===== src/rtl/seq_pkg.sv =====
// rtl/seq_pkg.sv - shared state encoding and constants for the serial pattern path
//
// Purpose : FSM state enum, default widths and the reference 1011 pattern used
//           by the transmitter and by detector-side logic.
// Ports   : none (package)

package seq_pkg;

    typedef enum logic [1:0] {
        IDLE = 2'd0,
        SEND = 2'd1,
        GAP  = 2'd2,
        DONE = 2'd3
    } seq_state_e;

    localparam int PAT_W_DEF = 4;
    localparam int CNT_W_DEF = 8;
    localparam int GAP_W_DEF = 4;

    localparam logic [3:0] PAT_1011 = 4'b1011;

endpackage


===== src/rtl/seq_pattern_tx.sv =====
// rtl/seq_pattern_tx.sv - serial pattern transmitter with inter-pattern zero gaps
//
// Purpose : sends a captured PAT_W-bit pattern MSB-first, reps times, with gap
//           zero bits between repetitions and none after the last one.
// Ports   : clk, rst (sync, active-high)
//           start, pattern[PAT_W], reps[CNT_W], gap[GAP_W]  - request, captured in IDLE
//           ser_out, ser_valid                              - serial line and its qualifier
//           pat_end                                         - last bit of each repetition
//           busy                                            - transfer on the line
//           done                                            - one-cycle end-of-transfer pulse
// All outputs come straight from flops; they show the FSM's decision one
// edge after the state that made it.

module seq_pattern_tx
    import seq_pkg::*;
#(
    parameter int PAT_W = PAT_W_DEF,
    parameter int CNT_W = CNT_W_DEF,
    parameter int GAP_W = GAP_W_DEF
) (
    input  logic             clk,
    input  logic             rst,
    input  logic             start,
    input  logic [PAT_W-1:0] pattern,
    input  logic [CNT_W-1:0] reps,
    input  logic [GAP_W-1:0] gap,
    output logic             ser_out,
    output logic             ser_valid,
    output logic             pat_end,
    output logic             busy,
    output logic             done
);

    localparam int BW = (PAT_W > 1) ? $clog2(PAT_W) : 1;
    localparam logic [BW-1:0]    BIT_LAST = BW'(PAT_W - 1);
    localparam logic [CNT_W-1:0] REP_ONE  = CNT_W'(1);
    localparam logic [GAP_W-1:0] GAP_ONE  = GAP_W'(1);

    seq_state_e       state_q, state_d;
    logic [PAT_W-1:0] pat_q, pat_d;
    logic [PAT_W-1:0] shift_q, shift_d;
    logic [BW-1:0]    bit_cnt_q, bit_cnt_d;
    logic [CNT_W-1:0] rep_cnt_q, rep_cnt_d;
    logic [GAP_W-1:0] gap_len_q, gap_len_d;
    logic [GAP_W-1:0] gap_cnt_q, gap_cnt_d;

    logic ser_out_q, ser_out_d;
    logic ser_valid_q, ser_valid_d;
    logic pat_end_q, pat_end_d;
    logic busy_q, busy_d;
    logic done_q, done_d;

    always_comb begin
        state_d     = state_q;
        pat_d       = pat_q;
        shift_d     = shift_q;
        bit_cnt_d   = bit_cnt_q;
        rep_cnt_d   = rep_cnt_q;
        gap_len_d   = gap_len_q;
        gap_cnt_d   = gap_cnt_q;
        ser_out_d   = 1'b0;
        ser_valid_d = 1'b0;
        pat_end_d   = 1'b0;
        busy_d      = 1'b0;
        done_d      = 1'b0;

        case (state_q)
            IDLE: begin
                if (start) begin
                    if (reps != '0) begin
                        pat_d     = pattern;
                        shift_d   = pattern;
                        rep_cnt_d = reps;
                        gap_len_d = gap;
                        bit_cnt_d = BIT_LAST;
                        state_d   = SEND;
                    end else begin
                        state_d = DONE;
                    end
                end
            end

            SEND: begin
                ser_out_d   = shift_q[PAT_W-1];
                ser_valid_d = 1'b1;
                busy_d      = 1'b1;
                shift_d     = shift_q << 1;
                bit_cnt_d   = bit_cnt_q - 1'b1;
                if (bit_cnt_q == '0) begin
                    pat_end_d = 1'b1;
                    rep_cnt_d = rep_cnt_q - 1'b1;
                    if (rep_cnt_q == REP_ONE) begin
                        state_d = DONE;
                    end else if (gap_len_q == '0) begin
                        // back-to-back: next repetition starts on the very next bit
                        shift_d   = pat_q;
                        bit_cnt_d = BIT_LAST;
                    end else begin
                        gap_cnt_d = gap_len_q;
                        state_d   = GAP;
                    end
                end
            end

            GAP: begin
                ser_valid_d = 1'b1;
                busy_d      = 1'b1;
                gap_cnt_d   = gap_cnt_q - 1'b1;
                if (gap_cnt_q == GAP_ONE) begin
                    shift_d   = pat_q;
                    bit_cnt_d = BIT_LAST;
                    state_d   = SEND;
                end
            end

            DONE: begin
                done_d  = 1'b1;
                state_d = IDLE;
            end

            default: begin
                state_d = IDLE;
            end
        endcase
    end

    always_ff @(posedge clk) begin
        if (rst) begin
            state_q     <= IDLE;
            pat_q       <= '0;
            shift_q     <= '0;
            bit_cnt_q   <= '0;
            rep_cnt_q   <= '0;
            gap_len_q   <= '0;
            gap_cnt_q   <= '0;
            ser_out_q   <= 1'b0;
            ser_valid_q <= 1'b0;
            pat_end_q   <= 1'b0;
            busy_q      <= 1'b0;
            done_q      <= 1'b0;
        end else begin
            state_q     <= state_d;
            pat_q       <= pat_d;
            shift_q     <= shift_d;
            bit_cnt_q   <= bit_cnt_d;
            rep_cnt_q   <= rep_cnt_d;
            gap_len_q   <= gap_len_d;
            gap_cnt_q   <= gap_cnt_d;
            ser_out_q   <= ser_out_d;
            ser_valid_q <= ser_valid_d;
            pat_end_q   <= pat_end_d;
            busy_q      <= busy_d;
            done_q      <= done_d;
        end
    end

    assign ser_out   = ser_out_q;
    assign ser_valid = ser_valid_q;
    assign pat_end   = pat_end_q;
    assign busy      = busy_q;
    assign done      = done_q;

endmodule


===== config.mk =====
export PLATFORM = ihp-sg13g2
export DESIGN_NAME = seq_pattern_tx
export DESIGN_NICKNAME = d
export VERILOG_FILES = /design/src/rtl/seq_pkg.sv /design/src/rtl/seq_pattern_tx.sv
export SDC_FILE = /design/constraint.sdc
export NUM_CORES = 1
export LEC_CHECK = 0
export BUFFER_PORTS_ARGS = -buffer_cell sg13g2_buf_4
export CORE_ASPECT_RATIO = 0.7
export CORE_UTILIZATION = 52
export DETAILED_ROUTE_END_ITERATION = 12
export PLACE_DENSITY_LB_ADDON = 0.1
export SLEW_MARGIN = 20
export SYNTH_ARGS = -nofsm -noshare
export SYNTH_HDL_FRONTEND = slang
export SYNTH_SLANG_ARGS = --single-unit

===== constraint.sdc =====
create_clock -name clk -period 1.2 [get_ports clk]
set_clock_uncertainty 0.1 [all_clocks]
set_input_delay 0.18 -clock clk [delete_from_list [all_inputs] [get_ports clk]]
set_output_delay 0.18 -clock clk [all_outputs]
set_load 0.1 [all_outputs]

==> metrics.txt <==
outcome=complete, but fails checks; failing checks=negative setup slack; CP peak stage delay=0.20 ns; Final min period=1.230 ns; Num CTS Buffers=9; CTS hold repair buffers=0; buffers added on ports=23; multiplexer share of the synthesized area=0.5447%; ratio of cells with drive above 1 in the final layout=23.03%; worst hold path startpoint=gap[2]; Seq cells post-synth=32; Max Root-Sink Buffers=2; max-fanout violation count=0; Seq pwr share=53.1%; Finished Cell Area=4449 µm²; Die H=102.0 µm; unrepaired setup endpoints after global routing=true; VDD IR max=5.466 mV; Antenna Violating Nets Remaining=0; detailed-route DRC error count=0; mapped cell area=3331 µm²; pwr dens=751.6 nW/µm²; Tot GR Track Use=6.858%; compound-gate portion of the synthesized area=18.51%; Ports=24; Hold Path Class=input port to flop; Crit Reg-Reg Endpoint=shift_q[0]$_SDFFE_PP0P_; GR Layer Usage Metal3=11.96%; busiest grt layer=Metal2; Non-Filler Instances=317; R2R cell count=7; DR vias=1791; placed cell count=303; WL per Instance=20.92 µm; Comb pwr share=31.5%; placer's final routability congestion estimate=0.4487; Switching Share=27.10%; clock root cell=buf_4; P&R area growth vs syn=33.55%; largest net degree at the start of global routing=9; first-pass GRT wire length=10.44 mm; clock network fraction of total power=15.3%; Final WS setup=-0.03004 ns; slowest stage cell, crit path=dfrbpq_2; hpwl dp=5.096 mm; ant diodes=0; CTS Sinks=32; critical path arrival=1.24 ns; Metal4 Use GR=0%; die width=130.7 µm; simple-gate share of the synthesized area=28.38%; Synth Flop Type=dfrbpq_1; largest family of logic cells by synthesized area=simple AND/OR/NAND/NOR gates; vias in the first global route=1889; Setup Viol. Count Final=3; Congestion Overflow GR=0; DRT Pass-1 Iters=4; worst rel slew slack=90.48%; Int Power=0.002438 W; Worst R2R Start=rep_cnt_q[3]$_SDFFE_PP0P_; crit path max fanout=4; syn_area_per_cell=15.57 µm²; Critical Path, Cell by Cell=nor4_2 > buf_1 > and4_1 > o21ai_1 > buf_2 > a221oi_1 > nor3_1; Skew-Pair Late Insertion Delay=0.22 ns; Critical Path Source Type=flop; DRT iter0 DRCs=79; Worst Setup End Kind=flop; # Taps=0; crit path launch=rep_cnt_q[3]$_SDFFE_PP0P_; Crit path max-delay family=simple AND/OR/NAND/NOR gates; H-tree levels=3; clk slew on worst S/H paths=0.04 ns; worst endpoint required time=1.21 ns; Max Fclk=0.8130 GHz; R2R Setup Slk=-0.03 ns; register area share after synthesis=47.06%; NetSw=0.0009061 W; placed cell area=4164 µm²; num rows=17; crit share post-route=102.5%; xor/xnor cell area share of the yosys netlist=0%; Least-Margin Pin Slew=0.2387 ns; Via density=5.650; full die area=13320 µm²; WHS Endpoint=gap_len_q[2]$_SDFFE_PP0P_; yosys warns=1; final WL=6.632 mm; Slew Viols, Final=0; crit path buf inv count=2; hold depth=3; Hold Slack=0.02601 ns; initial antenna violation count=0; max-cap violation count=0; Starting Density=54.55%; CTS tree=built; Core Util, Final=72.85%; critical path type=flop to flop; Layout Nets=338; post-synth cell types=32; Lkg Pwr=126.6 nW; Metal2 usage=15.95%; CORE AREA=6107 µm²; cells after synthesis=214; final hold violations=0
through the flow:
step	TNS (ns)	total power [W]	setup slack, ns
3_3_place_gp	-0.1329	0.002711	-0.04141
6_report	-0.03595	0.003344	-0.03004
5_1_grt	-0.6589	0.003500	-0.09048
4_1_cts	-0.0008485	0.003244	-0.0008485
3_5_place_dp	-0.4216	0.002722	-0.04339
2_1_floorplan	0	0.002394	0.05205
repair_timing:
item,in CTS,in global routing
endpoints found under the setup margin,4,26
resized for setup,3,19
setup buffers,1,4
pin swaps,6,19
cells in the final DEF (no fill, tap or decap), types with 3 or more instances in the layout:
| cell | instances |
|---|---|
| a21o_1 | 3 |
| a21oi_1 | 23 |
| a21oi_2 | 3 |
| a221oi_1 | 7 |
| a22oi_1 | 7 |
| and2_1 | 4 |
| buf_1 | 34 |
| buf_2 | 9 |
| buf_4 | 36 |
| buf_8 | 4 |
| dfrbpq_1 | 28 |
| dfrbpq_2 | 4 |
| inv_1 | 10 |
| nand2_1 | 28 |
| nand2b_1 | 9 |
| nand3_1 | 6 |
| nand3b_1 | 3 |
| nor2_1 | 12 |
| nor2b_1 | 5 |
| nor3_1 | 7 |
| nor4_2 | 8 |
| o21ai_1 | 17 |
| tiehi | 32 |
power groups by stage:
stage / clock network, W / registers [W] / logic, W
final: 0.000513 / 0.00178 / 0.00105
after global routing: 0.000560 / 0.00179 / 0.00115
after CTS: 0.000523 / 0.00177 / 0.000953
after detailed placement: 0 / 0.00178 / 0.000942
after global placement: 0 / 0.00178 / 0.000932
after floorplan: 0 / 0.00181 / 0.000581
cells by family after synthesis:
| logic type | count (synthesis) |
|---|---|
| buf+inv | 21 |
| compound gates | 60 |
| flops | 32 |
| mux | 1 |
| other cells | 1 |
| simple gates | 99 |
cells in the mapped netlist, types with 2 or more instances:
library cell | n | share of area [%]
and3_1 | 2 | 0.76
inv_1 | 10 | 1.6
and2_1 | 5 | 1.4
nand3b_1 | 3 | 1.1
o21ai_1 | 17 | 4.6
nand4_1 | 2 | 0.65
dfrbpq_1 | 32 | 47
buf_8 | 2 | 1.4
a21o_1 | 3 | 1.1
a21oi_1 | 24 | 6.5
nor3_1 | 7 | 1.9
nand2b_1 | 9 | 2.5
nor4_2 | 4 | 2.6
a22oi_1 | 7 | 2.3
and4_1 | 2 | 0.87
nor2b_1 | 6 | 1.6
nand2_1 | 29 | 6.3
nand3_1 | 6 | 1.6
a221oi_1 | 7 | 3.1
nor4_1 | 5 | 1.6
or3_1 | 2 | 0.76
nor2_1 | 13 | 2.8
a21oi_2 | 2 | 0.87
buf_1 | 7 | 1.5
cell type report:
| cell class | count | area [µm²] |
|---|---|---|
| Multi-Input combinational cell | 160 | 1642 |
| Sequential cell | 32 | 1575 |
| Timing Repair Buffer | 74 | 814.7 |
| Inverter | 10 | 54.43 |
| Tie cell | 32 | 232.2 |
| Fill cell | 303 | 1658 |
| Clock buffer | 9 | 130.6 |
tightest hold or removal path: cells and delay by family:
kind            cells  cell delay (ns)
buf+inv             1             0.06
compound gates      1             0.05
simple gates        1             0.03
metal layers:
layer | vias to the layer above | share of wire, % | wire length [µm]
Metal1 | 963 | - | -
Metal3 | 36 | 47 | 3085
Metal2 | 792 | 51 | 3400
Metal5 | - | 0 | 0
Metal4 | 0 | 2.2 | 145
how the worst max path moves through the flow:
stage / to / slack [ns] / depth (start not counted)
3_5_place_dp: bit_cnt_q[1]$_SDFFE_PP0P_ / -0.04 / 6
6_report: shift_q[0]$_SDFFE_PP0P_ / -0.03 / 7
5_1_grt: shift_q[1]$_SDFFE_PP0P_ / -0.09 / 6
4_1_cts: shift_q[1]$_SDFFE_PP0P_ / -0.0008 / 6
2_1_floorplan: shift_q[3]$_SDFFE_PP0P_ / 0.05 / 7
3_3_place_gp: bit_cnt_q[1]$_SDFFE_PP0P_ / -0.04 / 6
state kept, by name, summed over array words and instances, names as in the netlist:
register   cells
done           1
rep_cnt_q      8
pat_q          4
ser_out        1
state_q        2
busy           1
pat_end        1
gap_len_q      4
bit_cnt_q      2
shift_q        4
gap_cnt_q      4
Note: power is estimated with default switching activity, not from simulation.
